--- src/rtl/hazard_ctrl.sv ---
// ID-stage hazard sequencer for the 4-stage RV32I core: load-use stalls,
// redirect flushes, data-memory freezes, operand forwarding and a stall counter.
module hazard_ctrl #(
  parameter int unsigned CNT_W = 32
) (
  input  logic             clk,
  input  logic             rst,
  input  logic [31:0]      id_instr,
  input  logic             id_valid,
  input  logic             ex_redirect,
  input  logic             dmem_stall,
  output logic             if_stall,
  output logic             id_stall,
  output logic             id_flush,
  output logic             ex_bubble,
  output logic [1:0]       fwd_rs1_sel,
  output logic [1:0]       fwd_rs2_sel,
  output logic [CNT_W-1:0] stall_cycles
);

  localparam logic [6:0] OP_LUI    = 7'b0110111;
  localparam logic [6:0] OP_AUIPC  = 7'b0010111;
  localparam logic [6:0] OP_JAL    = 7'b1101111;
  localparam logic [6:0] OP_JALR   = 7'b1100111;
  localparam logic [6:0] OP_BRANCH = 7'b1100011;
  localparam logic [6:0] OP_LOAD   = 7'b0000011;
  localparam logic [6:0] OP_STORE  = 7'b0100011;
  localparam logic [6:0] OP_ARI_I  = 7'b0010011;
  localparam logic [6:0] OP_ARI_R  = 7'b0110011;
  localparam logic [6:0] OP_CSR    = 7'b1110011;

  typedef enum logic [1:0] {RUN, LU_STALL, MEM_WAIT} state_t;

  state_t     state, state_nxt;
  logic [6:0] opc;
  logic [4:0] rd, rs1, rs2;
  logic       uses_rs1, uses_rs2, writes_rd;
  logic       lu_hazard;
  logic       unused_bits;

  logic       ex_valid, ex_wr, ex_load;
  logic [4:0] ex_rd;
  logic       wb_valid, wb_wr;
  logic [4:0] wb_rd;

  assign opc         = id_instr[6:0];
  assign rd          = id_instr[11:7];
  assign rs1         = id_instr[19:15];
  assign rs2         = id_instr[24:20];
  assign unused_bits = ^{id_instr[31:25], id_instr[13:12]};

  always_comb begin
    uses_rs1  = 1'b0;
    uses_rs2  = 1'b0;
    writes_rd = 1'b0;
    case (opc)
      OP_LUI, OP_AUIPC, OP_JAL: writes_rd = 1'b1;
      OP_JALR, OP_LOAD, OP_ARI_I: begin
        uses_rs1  = 1'b1;
        writes_rd = 1'b1;
      end
      OP_BRANCH, OP_STORE: begin
        uses_rs1 = 1'b1;
        uses_rs2 = 1'b1;
      end
      OP_ARI_R: begin
        uses_rs1  = 1'b1;
        uses_rs2  = 1'b1;
        writes_rd = 1'b1;
      end
      OP_CSR: begin
        uses_rs1  = ~id_instr[14];
        writes_rd = 1'b1;
      end
      default: ;
    endcase
  end

  // Masking in LU_STALL changes nothing functionally (EX holds the bubble
  // then) but pins the stall to exactly one cycle.
  always_comb begin
    lu_hazard = ex_valid & ex_load & ex_wr & (ex_rd != 5'd0) & id_valid &
                ((uses_rs1 & (rs1 == ex_rd)) | (uses_rs2 & (rs2 == ex_rd))) &
                (state != LU_STALL);
  end

  function automatic logic [1:0] fwd_sel(input logic used, input logic [4:0] rs,
                                         input logic exv, input logic exw,
                                         input logic exl, input logic [4:0] exr,
                                         input logic wbv, input logic wbw,
                                         input logic [4:0] wbr);
    if (!used || rs == 5'd0)             return 2'd0;
    if (exv && exw && !exl && exr == rs) return 2'd1;
    if (wbv && wbw && wbr == rs)         return 2'd2;
    return 2'd0;
  endfunction

  always_ff @(posedge clk) begin
    if (rst) state <= RUN;
    else     state <= state_nxt;
  end

  always_comb begin
    state_nxt = RUN;
    if (dmem_stall)       state_nxt = MEM_WAIT;
    else if (ex_redirect) state_nxt = RUN;
    else if (lu_hazard)   state_nxt = LU_STALL;
  end

  always_comb begin
    if_stall    = 1'b0;
    id_stall    = 1'b0;
    id_flush    = 1'b0;
    ex_bubble   = 1'b0;
    fwd_rs1_sel = fwd_sel(uses_rs1, rs1, ex_valid, ex_wr, ex_load, ex_rd, wb_valid, wb_wr, wb_rd);
    fwd_rs2_sel = fwd_sel(uses_rs2, rs2, ex_valid, ex_wr, ex_load, ex_rd, wb_valid, wb_wr, wb_rd);
    if (rst) begin
      id_flush    = 1'b1;
      ex_bubble   = 1'b1;
      fwd_rs1_sel = '0;
      fwd_rs2_sel = '0;
    end else if (dmem_stall) begin
      if_stall = 1'b1;
      id_stall = 1'b1;
    end else if (ex_redirect) begin
      id_flush  = 1'b1;
      ex_bubble = 1'b1;
    end else if (lu_hazard) begin
      if_stall  = 1'b1;
      id_stall  = 1'b1;
      ex_bubble = 1'b1;
    end
  end

  always_ff @(posedge clk) begin
    if (rst) begin
      ex_valid <= 1'b0;
      ex_wr    <= 1'b0;
      ex_load  <= 1'b0;
      ex_rd    <= '0;
      wb_valid <= 1'b0;
      wb_wr    <= 1'b0;
      wb_rd    <= '0;
    end else if (!dmem_stall) begin
      wb_valid <= ex_valid;
      wb_wr    <= ex_wr;
      wb_rd    <= ex_rd;
      ex_valid <= id_valid & ~ex_bubble;
      ex_wr    <= writes_rd;
      ex_load  <= (opc == OP_LOAD);
      ex_rd    <= rd;
    end
  end

  always_ff @(posedge clk) begin
    if (rst)
      stall_cycles <= '0;
    else if (if_stall && !(&stall_cycles))
      stall_cycles <= stall_cycles + CNT_W'(1);
  end

endmodule

--- config.mk ---
export PLATFORM = asap7
export DESIGN_NAME = hazard_ctrl
export DESIGN_NICKNAME = d
export VERILOG_FILES = /design/src/rtl/hazard_ctrl.sv
export SDC_FILE = /design/constraint.sdc
export NUM_CORES = 1
export LEC_CHECK = 0
export BUFFER_PORTS_ARGS = -buffer_cell BUFx2_ASAP7_75t_R
export CORE_MARGIN = 2
export CORE_UTILIZATION = 39
export CORNER = BC
export DETAILED_ROUTE_END_ITERATION = 6
export HOLD_SLACK_MARGIN = 15.0
export SLEW_MARGIN = 20
export SYNTH_ARGS = -nofsm -noshare
export SYNTH_HDL_FRONTEND = slang
export SYNTH_SLANG_ARGS = --single-unit
--- constraint.sdc ---
# times in ps, capacitances in fF
create_clock -name clk -period 290 [get_ports clk]
set_input_delay 14.5 -clock clk [delete_from_list [all_inputs] [get_ports clk]]
set_output_delay 14.5 -clock clk [all_outputs]
set_load 10 [all_outputs]
==> flow_metrics.env, run 1 <==
export IMPL_status="finished, final reports clean"
export IMPL_fill_cells=650
export IMPL_rows=39
export IMPL_start_util_pct=39.95
export IMPL_die_area_um2=216.4
export IMPL_cts_setup_buffers=0
export IMPL_ys_top_cells_by_count="INVx1, DFFHQNx1, NAND2x1"
export IMPL_synth_top_area_cell="DFFHQNx1"
export IMPL_critPathMaxFanout=30
export IMPL_worst_slack_ps=7.959
export IMPL_m3_usage_pct=11.53
export IMPL_register_area_um2=14.29
export IMPL_multi_input_area_um2=26.54
export IMPL_routed_wl_m3_um=499
export IMPL_async_reset_ff_share_pct=0
export IMPL_dr_wl_m4_um=83
export IMPL_synth_cell_types=32
export IMPL_worstSetupPathType="reg2out"
export IMPL_yosysTopAreaCellShare_pct=31.93
export IMPL_portBuffers=67
export IMPL_clkLatencyLatePin_ps=44
export IMPL_synth_seq_cells=49
export IMPL_drcViolationCount=0
export IMPL_max_freq_ghz=3.546
export IMPL_drt_iter0_drc=50
export IMPL_area_delta_synth_final_pct=19.71
export IMPL_path_clk_slew_ps=20
export IMPL_ant_nets=0
export IMPL_die_x_um=14.71
export IMPL_syn_area_um2=44.75
export IMPL_ys_warn_count=1
export IMPL_m4_usage_pct=2.157
export IMPL_period_minus_slack_ps=282.0
export IMPL_synth_ff_type="DFFHQNx1"
export IMPL_cts_made_buffers=5
export IMPL_htreeDepth=2
export IMPL_post_route_period_util_pct=97.26
export IMPL_synth_area_leaders="DFFHQNx1, XOR2x2, OA211x2"
export IMPL_dp_hpwl_um=808
export IMPL_vdd_ir_drop_worst_mv=4.165
export IMPL_cp_data_required_time_ps=276
export IMPL_grt_max_degree=36
export IMPL_grt_overflow=0
export IMPL_synthCells=364
export IMPL_powerDensity_nw_per_um2=9881
export IMPL_die_h_um=14.71
export IMPL_p_total_mw=0.5293
export IMPL_end_kind="output pin"
export IMPL_cts_buffer_depth=2
export IMPL_cts_tree="built"
export IMPL_tightest_slew_ps=80.04
export IMPL_vias=3670
export IMPL_pre_cts_slack_ps=37.17
export IMPL_antenna_cells=0
export IMPL_grt_pass1_wl_mm=1.676
export IMPL_gr_usage_all_layers_pct=5.905
export IMPL_core_area_um2=112.0
export IMPL_busiest_layer="M2"
export IMPL_wl_mm=1.058
export IMPL_nets=484
export IMPL_final_core_util_pct=47.82
export IMPL_synth_net_count=401
export IMPL_skew_ps=3.258
export IMPL_post_drt_wl_per_cell_um=2.011
export IMPL_gp_congestion=0.5675
export IMPL_finalSetupViolCount=0
export IMPL_num_io_pins=77
export IMPL_syn_area_per_cell_um2=0.1229
export IMPL_cp_start_kind="register"
export IMPL_root_buffer="BUFx4"
export IMPL_clock_sinks=49
export IMPL_grt_pass1_vias=3482
export IMPL_final_hold_violation_count=0
export IMPL_drive_above_1_share_pct=41.74
export IMPL_crit_arrival_ps=268
export IMPL_relSlewSlack_pct=74.99
export IMPL_synth_most_common_cell="INVx1"
export IMPL_hold_path_depth=4
export IMPL_p_leak_nw=34.00
export IMPL_synth_seq_area_share_pct=31.93
export IMPL_use_m2_pct=13.10
export IMPL_firstDrtPassIters=3
export IMPL_setup_tns_ps=0
export IMPL_hold_class="in2reg"
export IMPL_reg2reg_depth=6
export IMPL_drv_slew=0
export IMPL_m2Wirelength_um=428
export IMPL_avgViaCountPerCell=6.977
export IMPL_rsz0062_at_grt="no"
export IMPL_maxCapViolCount=0
==> metal layers <==
metal / vias to the layer above / share of wire (%)
M2: 1997 / 40
M5: 0 / 4.4
M4: 49 / 7.8
M7: - / 0
M6: 0 / 0
M1: 1450 / -
M3: 174 / 47
==> cells by family after synthesis <==
group | count (synthesis) | share of synthesized area, %
compound gates | 89 | 23.10
xor+xnor | 20 | 7.168
buf+inv | 72 | 8.765
flops | 49 | 31.93
simple gates | 134 | 29.03
==> flip-flops by register name, summed over array words and instances, names as in the netlist <==
| register | flops |
|---|---|
| wb_wr | 1 |
| ex_load | 1 |
| wb_valid | 1 |
| state | 2 |
| ex_valid | 1 |
| ex_wr | 1 |
| wb_rd | 5 |
| ex_rd | 5 |
| stall_cycles | 32 |
==> critical path, cell delays in order, from the launching register on <==
cell	delay, ps
DFFHQNx1	50
XOR2x2	28
AND5x1	39
AOI21x1	11
OA31x2	19
INVx1	11
BUFx6f	22
BUFx3	29
==> final cells by class <==
class	instances	area share [%]
Timing Repair Buffer	94	13.17
Inverter	54	4.409
Clock buffer	8	1.960
Sequential cell	49	26.67
Tap cell	78	4.246
Multi-Input combinational cell	243	49.54
==> cells in the final DEF, fill, tap and decap left out <==
cell type and n:
AND2x2 6, AND3x1 20, AND3x2 1, AND4x1 6
AND5x1 10, AO21x1 25, AO31x2 1, AOI211x1 4
AOI21x1 14, AOI221x1 2, AOI22x1 1, BUFx12 2
BUFx2 85, BUFx3 9, BUFx4 5, BUFx6f 1
DFFHQNx1 49, INVx1 54, NAND2x1 26, NAND3x1 1
NOR2x1 11, NOR3x1 3, OA211x2 25, OA21x2 12
OA31x2 3, OAI21x1 2, OR2x2 11, OR3x1 12
OR3x2 3, OR3x4 1, OR4x1 12, OR4x2 2
OR5x1 9, XOR2x2 20
==> final timing paths <==
path | startpoint | to | slack, ps
max | ex_rd[0] | id_stall | 8
min | id_instr[11] | ex_rd[4] | 18
max reg2reg | stall_cycles[24] | stall_cycles[26] | 41
min reg2reg | stall_cycles[31] | stall_cycles[31] | 39
==> report_power, final <==
part           switching, mW  internal [mW]  total (mW)
clock                 0.0845         0.0923       0.177
sequential           0.00686          0.258       0.265
combinational         0.0428         0.0443      0.0871
total                  0.134          0.395       0.529
==> what timing repair did <==
action / in CTS / in global routing
gates resized for setup: 0 / 2
endpoints found under the hold margin: 18 / 0
setup endpoints to repair: 0 / 2
hold buffers: 19 / 0
==> per-stage QoR <==
stage	cells	cell area, µm²	hold WS, ps
2_1_floorplan	364	44.75	18.37
3_3_place_gp	499	51.10	32.24
3_5_place_dp	499	51.10	32.27
4_1_cts	526	53.54	18.04
5_1_grt	526	53.57	17.37
6_report	526	53.57	18.10
No activity file was read; power rests on OpenSTA's default activity.
==> run 2, diff against run 1 <==
--- a/config.mk
+++ b/config.mk
@@ -11,6 +11,7 @@
 export CORNER = BC
 export DETAILED_ROUTE_END_ITERATION = 6
 export HOLD_SLACK_MARGIN = 15.0
+export MAX_ROUTING_LAYER = M5
 export SLEW_MARGIN = 20
 export SYNTH_ARGS = -nofsm -noshare
 export SYNTH_HDL_FRONTEND = slang
==> run 2 against run 1 <==
Net effect: flip-flop and latch count did not move; power down 7.8%; cell count down 0.38%; clock power shrank 23%; critical path depth stayed put; global-route usage increased by 1.7 points; wire length shrank 1.3%; highest routed layer unchanged.
==> flow_metrics.env, run 2 (synthesis gave the netlist of run 1 again) <==
export IMPL_end_kind="output pin"
export IMPL_post_route_period_util_pct=97.03
export IMPL_core_area_um2=112.0
export IMPL_drive_above_1_share_pct=41.48
export IMPL_die_area_um2=216.4
export IMPL_largest_register_ffs=32
export IMPL_grt_overflow=0
export IMPL_r2r_end="stall_cycles[26]"
export IMPL_grt_max_degree=36
export IMPL_hold_path_depth=4
export IMPL_crit_arrival_ps=267
export IMPL_final_area_um2=53.17
export IMPL_fin_hold_ws_ps=14.95
export IMPL_vdd_ir_drop_worst_mv=3.292
export IMPL_nets=483
export IMPL_routed_wl_m3_um=470
export IMPL_wl_mm=1.044
export IMPL_p_leak_nw=33.61
export IMPL_fin_cells=524
export IMPL_drv_slew=0
export IMPL_busiest_layer="M2"
export IMPL_vias=3569
export IMPL_reg2reg_depth=6
export IMPL_cts_buffer_depth=2
export IMPL_portBuffers=67
export IMPL_m4_usage_pct=2.120
export IMPL_grt_pass1_wl_mm=1.656
export IMPL_cts_tree="built"
export IMPL_drcViolationCount=0
export IMPL_skew_ps=3.393
export IMPL_use_m2_pct=13.05
export IMPL_root_buffer="BUFx4"
export IMPL_die_h_um=14.71
export IMPL_cp_cell_sequence="XOR2x2 -> AND5x1 -> AOI21x1 -> OA31x2 -> INVx1 -> BUFx6f -> BUFx4f"
export IMPL_cp_data_required_time_ps=276
export IMPL_finalSetupViolCount=0
export IMPL_start_util_pct=39.95
export IMPL_cp_top_family="buffers and inverters"
export IMPL_reg_top3="stall_cycles (32), ex_rd (5), wb_rd (5)"
export IMPL_status="finished, final reports clean"
export IMPL_layout_commonest_cell="BUFx2"
export IMPL_holdPathEnd="stall_cycles[31]"
export IMPL_post_drt_wl_per_cell_um=1.992
export IMPL_drt_iter0_drc=29
export IMPL_avgViaCountPerCell=6.811
export IMPL_ant_nets=0
export IMPL_cts_made_buffers=5
export IMPL_regToRegStartpoint="stall_cycles[24]"
export IMPL_dr_wl_m4_um=92
export IMPL_hp_start="rst"
export IMPL_path_buf_inv=3
export IMPL_grt_pass1_vias=3477
export IMPL_rsz0062_at_grt="no"
export IMPL_clkLatencyLatePin_ps=44
export IMPL_dp_hpwl_um=802.8
export IMPL_relSlewSlack_pct=74.94
export IMPL_gr_usage_all_layers_pct=7.620
export IMPL_rows=39
export IMPL_critPathMaxFanout=30
export IMPL_num_io_pins=77
export IMPL_dp_cells=499
export IMPL_firstDrtPassIters=4
export IMPL_clock_sinks=49
export IMPL_layout_common_cells="BUFx2, INVx1, DFFHQNx1"
export IMPL_setup_tns_ps=0
export IMPL_maxCapViolCount=0
export IMPL_worstSetupPathType="reg2out"
export IMPL_die_x_um=14.71
export IMPL_placed_area_um2=51.10
export IMPL_hold_class="in2reg"
export IMPL_antenna_cells=0
export IMPL_gp_congestion=0.6269
export IMPL_m2Wirelength_um=425
export IMPL_area_delta_synth_final_pct=18.83
export IMPL_reg2reg_slack_ps=42
export IMPL_htreeDepth=2
export IMPL_path_clk_slew_ps=21
export IMPL_period_minus_slack_ps=281.4
export IMPL_largest_register="stall_cycles"
export IMPL_m3_usage_pct=11.15
export IMPL_cp_slowest_stage_delay_ps=50
export IMPL_max_freq_ghz=3.554
export IMPL_slowest_stage="DFFHQNx1"
export IMPL_cp_start_kind="register"
export IMPL_final_hold_violation_count=0
export IMPL_tightest_slew_ps=80.18
export IMPL_powerDensity_nw_per_um2=9174
run 2: cell types whose count changed in the layout (fill, tap and decap cells not counted), sizes merged:
cell,delta
BUF,-2
run 2: worst max-delay path by stage:
| stage | from | endpoint | slack, ps | depth (start not counted) |
|---|---|---|---|---|
| after floorplan | stall_cycles[24] | stall_cycles[17] | 51 | 7 |
| after global placement | stall_cycles[24] | stall_cycles[26] | 39 | 6 |
| after detailed placement | stall_cycles[24] | stall_cycles[26] | 37 | 6 |
| after CTS | ex_rd[1] | id_stall | 7 | 7 |
| after global routing | ex_rd[1] | if_stall | 0.3 | 7 |
| final | ex_rd[1] | id_stall | 9 | 7 |
run 2: tightest hold or removal path: cells and delay by family:
kind	cells	cell delay, ps
compound gates	1	7
buf+inv	3	49
run 2: cell type report:
| class | instances | area (µm²) |
|---|---|---|
| multi-input combinational | 243 | 26.54 |
| sequential | 49 | 14.29 |
| clock buffer | 7 | 0.6998 |
| inverter | 54 | 2.362 |
| fill | 611 | 58.84 |
| tap | 78 | 2.274 |
| timing repair buffer | 93 | 7.013 |
run 2: stage by stage:
stage | power [mW] | setup slack [ps] | util (%)
2_1_floorplan | 0.3380 | 50.83 | -
3_3_place_gp | 0.3571 | 38.58 | 45.62
3_5_place_dp | 0.3574 | 37.07 | 45.62
4_1_cts | 0.4897 | 7.420 | 47.42
5_1_grt | 0.4999 | 0.2616 | 47.47
6_report | 0.4878 | 8.622 | 47.47
run 2: what timing repair did:
item                                    CTS  global route
endpoints found under the setup margin    0             2
setup buffers                             0             0
hold buffers                             18             0
hold endpoints to repair                 16             0
gates resized for setup                   0             3
run 2: where the power goes:
| group | switching [mW] | total (mW) | internal (mW) |
|---|---|---|---|
| combinational | 0.0427 | 0.0869 | 0.0442 |
| sequential | 0.00679 | 0.265 | 0.259 |
| clock | 0.0811 | 0.136 | 0.0544 |
run 2: layer usage:
layer,vias up,part of all wire (%)
M1,1447,-
M6,0,0
M5,0,5.3
M7,-,0
M4,46,8.8
M3,192,45
M2,1884,41
==> run 3, diff against run 2 <==
--- a/config.mk
+++ b/config.mk
@@ -12,7 +12,8 @@
 export DETAILED_ROUTE_END_ITERATION = 6
 export HOLD_SLACK_MARGIN = 15.0
 export MAX_ROUTING_LAYER = M5
-export SLEW_MARGIN = 20
+export SETUP_SLACK_MARGIN = 10.0
+export SLEW_MARGIN = 10
 export SYNTH_ARGS = -nofsm -noshare
 export SYNTH_HDL_FRONTEND = slang
 export SYNTH_SLANG_ARGS = --single-unit
==> run 3 against run 2 <==
Net effect: clock power barely moved; clock skew fell by 0.35 ps; fmax rose by 2.7%; first-iteration DRC count rose by 10%; critical endpoint unchanged.
==> flow_metrics.env, run 3 (synthesis gave the netlist of run 1 again) <==
export IMPL_clkLatencyLatePin_ps=44
export IMPL_num_io_pins=77
export IMPL_path_buf_inv=3
export IMPL_cts_buffer_depth=2
export IMPL_p_leak_nw=34.16
export IMPL_drcViolationCount=0
export IMPL_antenna_cells=0
export IMPL_pwr_share_seq_pct=54.0
export IMPL_grt_pass1_wl_mm=1.656
export IMPL_cp_slowest_stage_delay_ps=50
export IMPL_use_m2_pct=13.05
export IMPL_die_x_um=14.71
export IMPL_grt_pass1_vias=3477
export IMPL_fill_cells=611
export IMPL_rows=39
export IMPL_cts_setup_buffers=0
export IMPL_wl_mm=1.050
export IMPL_gr_usage_all_layers_pct=7.620
export IMPL_cp_start_kind="register"
export IMPL_critPathMaxFanout=30
export IMPL_grt_overflow=0
export IMPL_start_util_pct=39.95
export IMPL_vias=3588
export IMPL_portBuffers=67
export IMPL_layout_commonest_cell="BUFx2"
export IMPL_status="finished, final reports clean"
export IMPL_relSlewSlack_pct=74.88
export IMPL_p_int_mw=0.3595
export IMPL_m4_usage_pct=2.120
export IMPL_final_area_um2=53.90
export IMPL_share_comb_of_total_power_pct=18.5
export IMPL_cp_cell_sequence="XOR2x2 -> AND5x2 -> AOI21x1 -> OA31x2 -> INVx1 -> BUFx10 -> BUFx12f"
export IMPL_die_area_um2=216.4
export IMPL_pre_cts_slack_ps=37.07
export IMPL_dp_cells=499
export IMPL_cts_made_buffers=5
export IMPL_post_drt_wl_per_cell_um=2.004
export IMPL_end_kind="output pin"
export IMPL_cp_top_family="buffers and inverters"
export IMPL_post_route_period_util_pct=94.46
export IMPL_tightest_slew_ps=80.39
export IMPL_reg_top3="stall_cycles (32), ex_rd (5), wb_rd (5)"
export IMPL_avgViaCountPerCell=6.847
export IMPL_p_switching_mw=0.1320
export IMPL_powerDensity_nw_per_um2=9119
export IMPL_clock_sinks=49
export IMPL_firstDrtPassIters=3
export IMPL_crit_arrival_ps=259
export IMPL_drive_above_1_share_pct=41.93
export IMPL_cp_data_required_time_ps=276
export IMPL_p_total_mw=0.4915
export IMPL_grt_max_degree=36
export IMPL_power_share_clock_pct=27.5
export IMPL_hold_class="in2reg"
export IMPL_nets=483
export IMPL_cts_tree="built"
export IMPL_path_clk_slew_ps=21
export IMPL_reg2reg_depth=6
export IMPL_hold_path_depth=4
export IMPL_drv_slew=0
export IMPL_fin_cells=524
export IMPL_gp_congestion=0.6269
export IMPL_final_hold_violation_count=0
export IMPL_root_buffer="BUFx4"
export IMPL_worst_slack_ps=16.05
export IMPL_swShare_pct=26.85
export IMPL_ant_nets=0
export IMPL_dp_hpwl_um=802.8
export IMPL_period_minus_slack_ps=273.9
export IMPL_htreeDepth=2
export IMPL_layout_common_cells="BUFx2, INVx1, DFFHQNx1"
export IMPL_slowest_stage="DFFHQNx1"
export IMPL_vdd_ir_drop_worst_mv=3.266
export IMPL_largest_register="stall_cycles"
export IMPL_largest_register_ffs=32
export IMPL_drt_iter0_drc=32
export IMPL_cp_depth=7
export IMPL_worstSetupPathType="reg2out"
export IMPL_finalSetupViolCount=0
export IMPL_area_delta_synth_final_pct=20.46
export IMPL_setup_tns_ps=0
export IMPL_rsz0062_at_grt="no"
export IMPL_skew_ps=3.048
export IMPL_maxCapViolCount=0
export IMPL_core_area_um2=112.0
export IMPL_busiest_layer="M2"
export IMPL_placed_area_um2=51.10
export IMPL_m3_usage_pct=11.15
export IMPL_max_freq_ghz=3.650
export IMPL_die_h_um=14.71
-- run 3: cell type report --
cell class	instances	area (µm²)	share of cell area, %
Multi-Input combinational cell	243	26.89	49.88
Sequential cell	49	14.29	26.51
Timing Repair Buffer	93	7.392	13.71
Inverter	54	2.362	4.382
Tap cell	78	2.274	4.220
Clock buffer	7	0.6998	1.298
-- run 3: per-stage QoR --
| stage | utilization [%] | hold WS (ps) |
|---|---|---|
| finish | 48.12 | 15.39 |
| global route | 48.12 | 16.67 |
| CTS | 47.44 | 15.04 |
| detailed placement | 45.62 | 32.51 |
| global placement | 45.62 | 32.26 |
| floorplan | - | 18.37 |
-- run 3: power by group through the flow --
stage          Clock [mW]  Sequential, mW  Combinational, mW
2_1_floorplan           0           0.274             0.0637
3_3_place_gp            0           0.275             0.0818
3_5_place_dp            0           0.275             0.0821
4_1_cts             0.137           0.265             0.0871
5_1_grt             0.144           0.266             0.0947
6_report            0.135           0.265             0.0910
-- run 3: repair_timing --
item,in CTS,in global routing
hold buffers,18,0
endpoints found under the hold margin,16,0
setup endpoints to repair,2,2
resized for setup,2,9
cloned,0,0
-- run 3: final timing paths --
check | startpoint | endpoint | slack, ps
min reg2reg | stall_cycles[31] | stall_cycles[31] | 38
min | rst | stall_cycles[31] | 15
max | ex_rd[1] | id_stall | 16
max reg2reg | stall_cycles[24] | stall_cycles[26] | 41
-- run 3: worst reg2reg max path: stages, from the launching register on --
cell	delay [ps]
DFFHQNx1	50
OR5x1	45
OR5x1	41
OR3x2	43
OA211x2	31
AO21x1	15
OA211x2	25
-- run 3: per-layer routing --
layer | vias to the layer above | wire length, µm
M6 | 0 | 0
M3 | 204 | 476
M2 | 1892 | 425
M5 | 0 | 55
M1 | 1447 | -
M7 | - | 0
M4 | 45 | 92
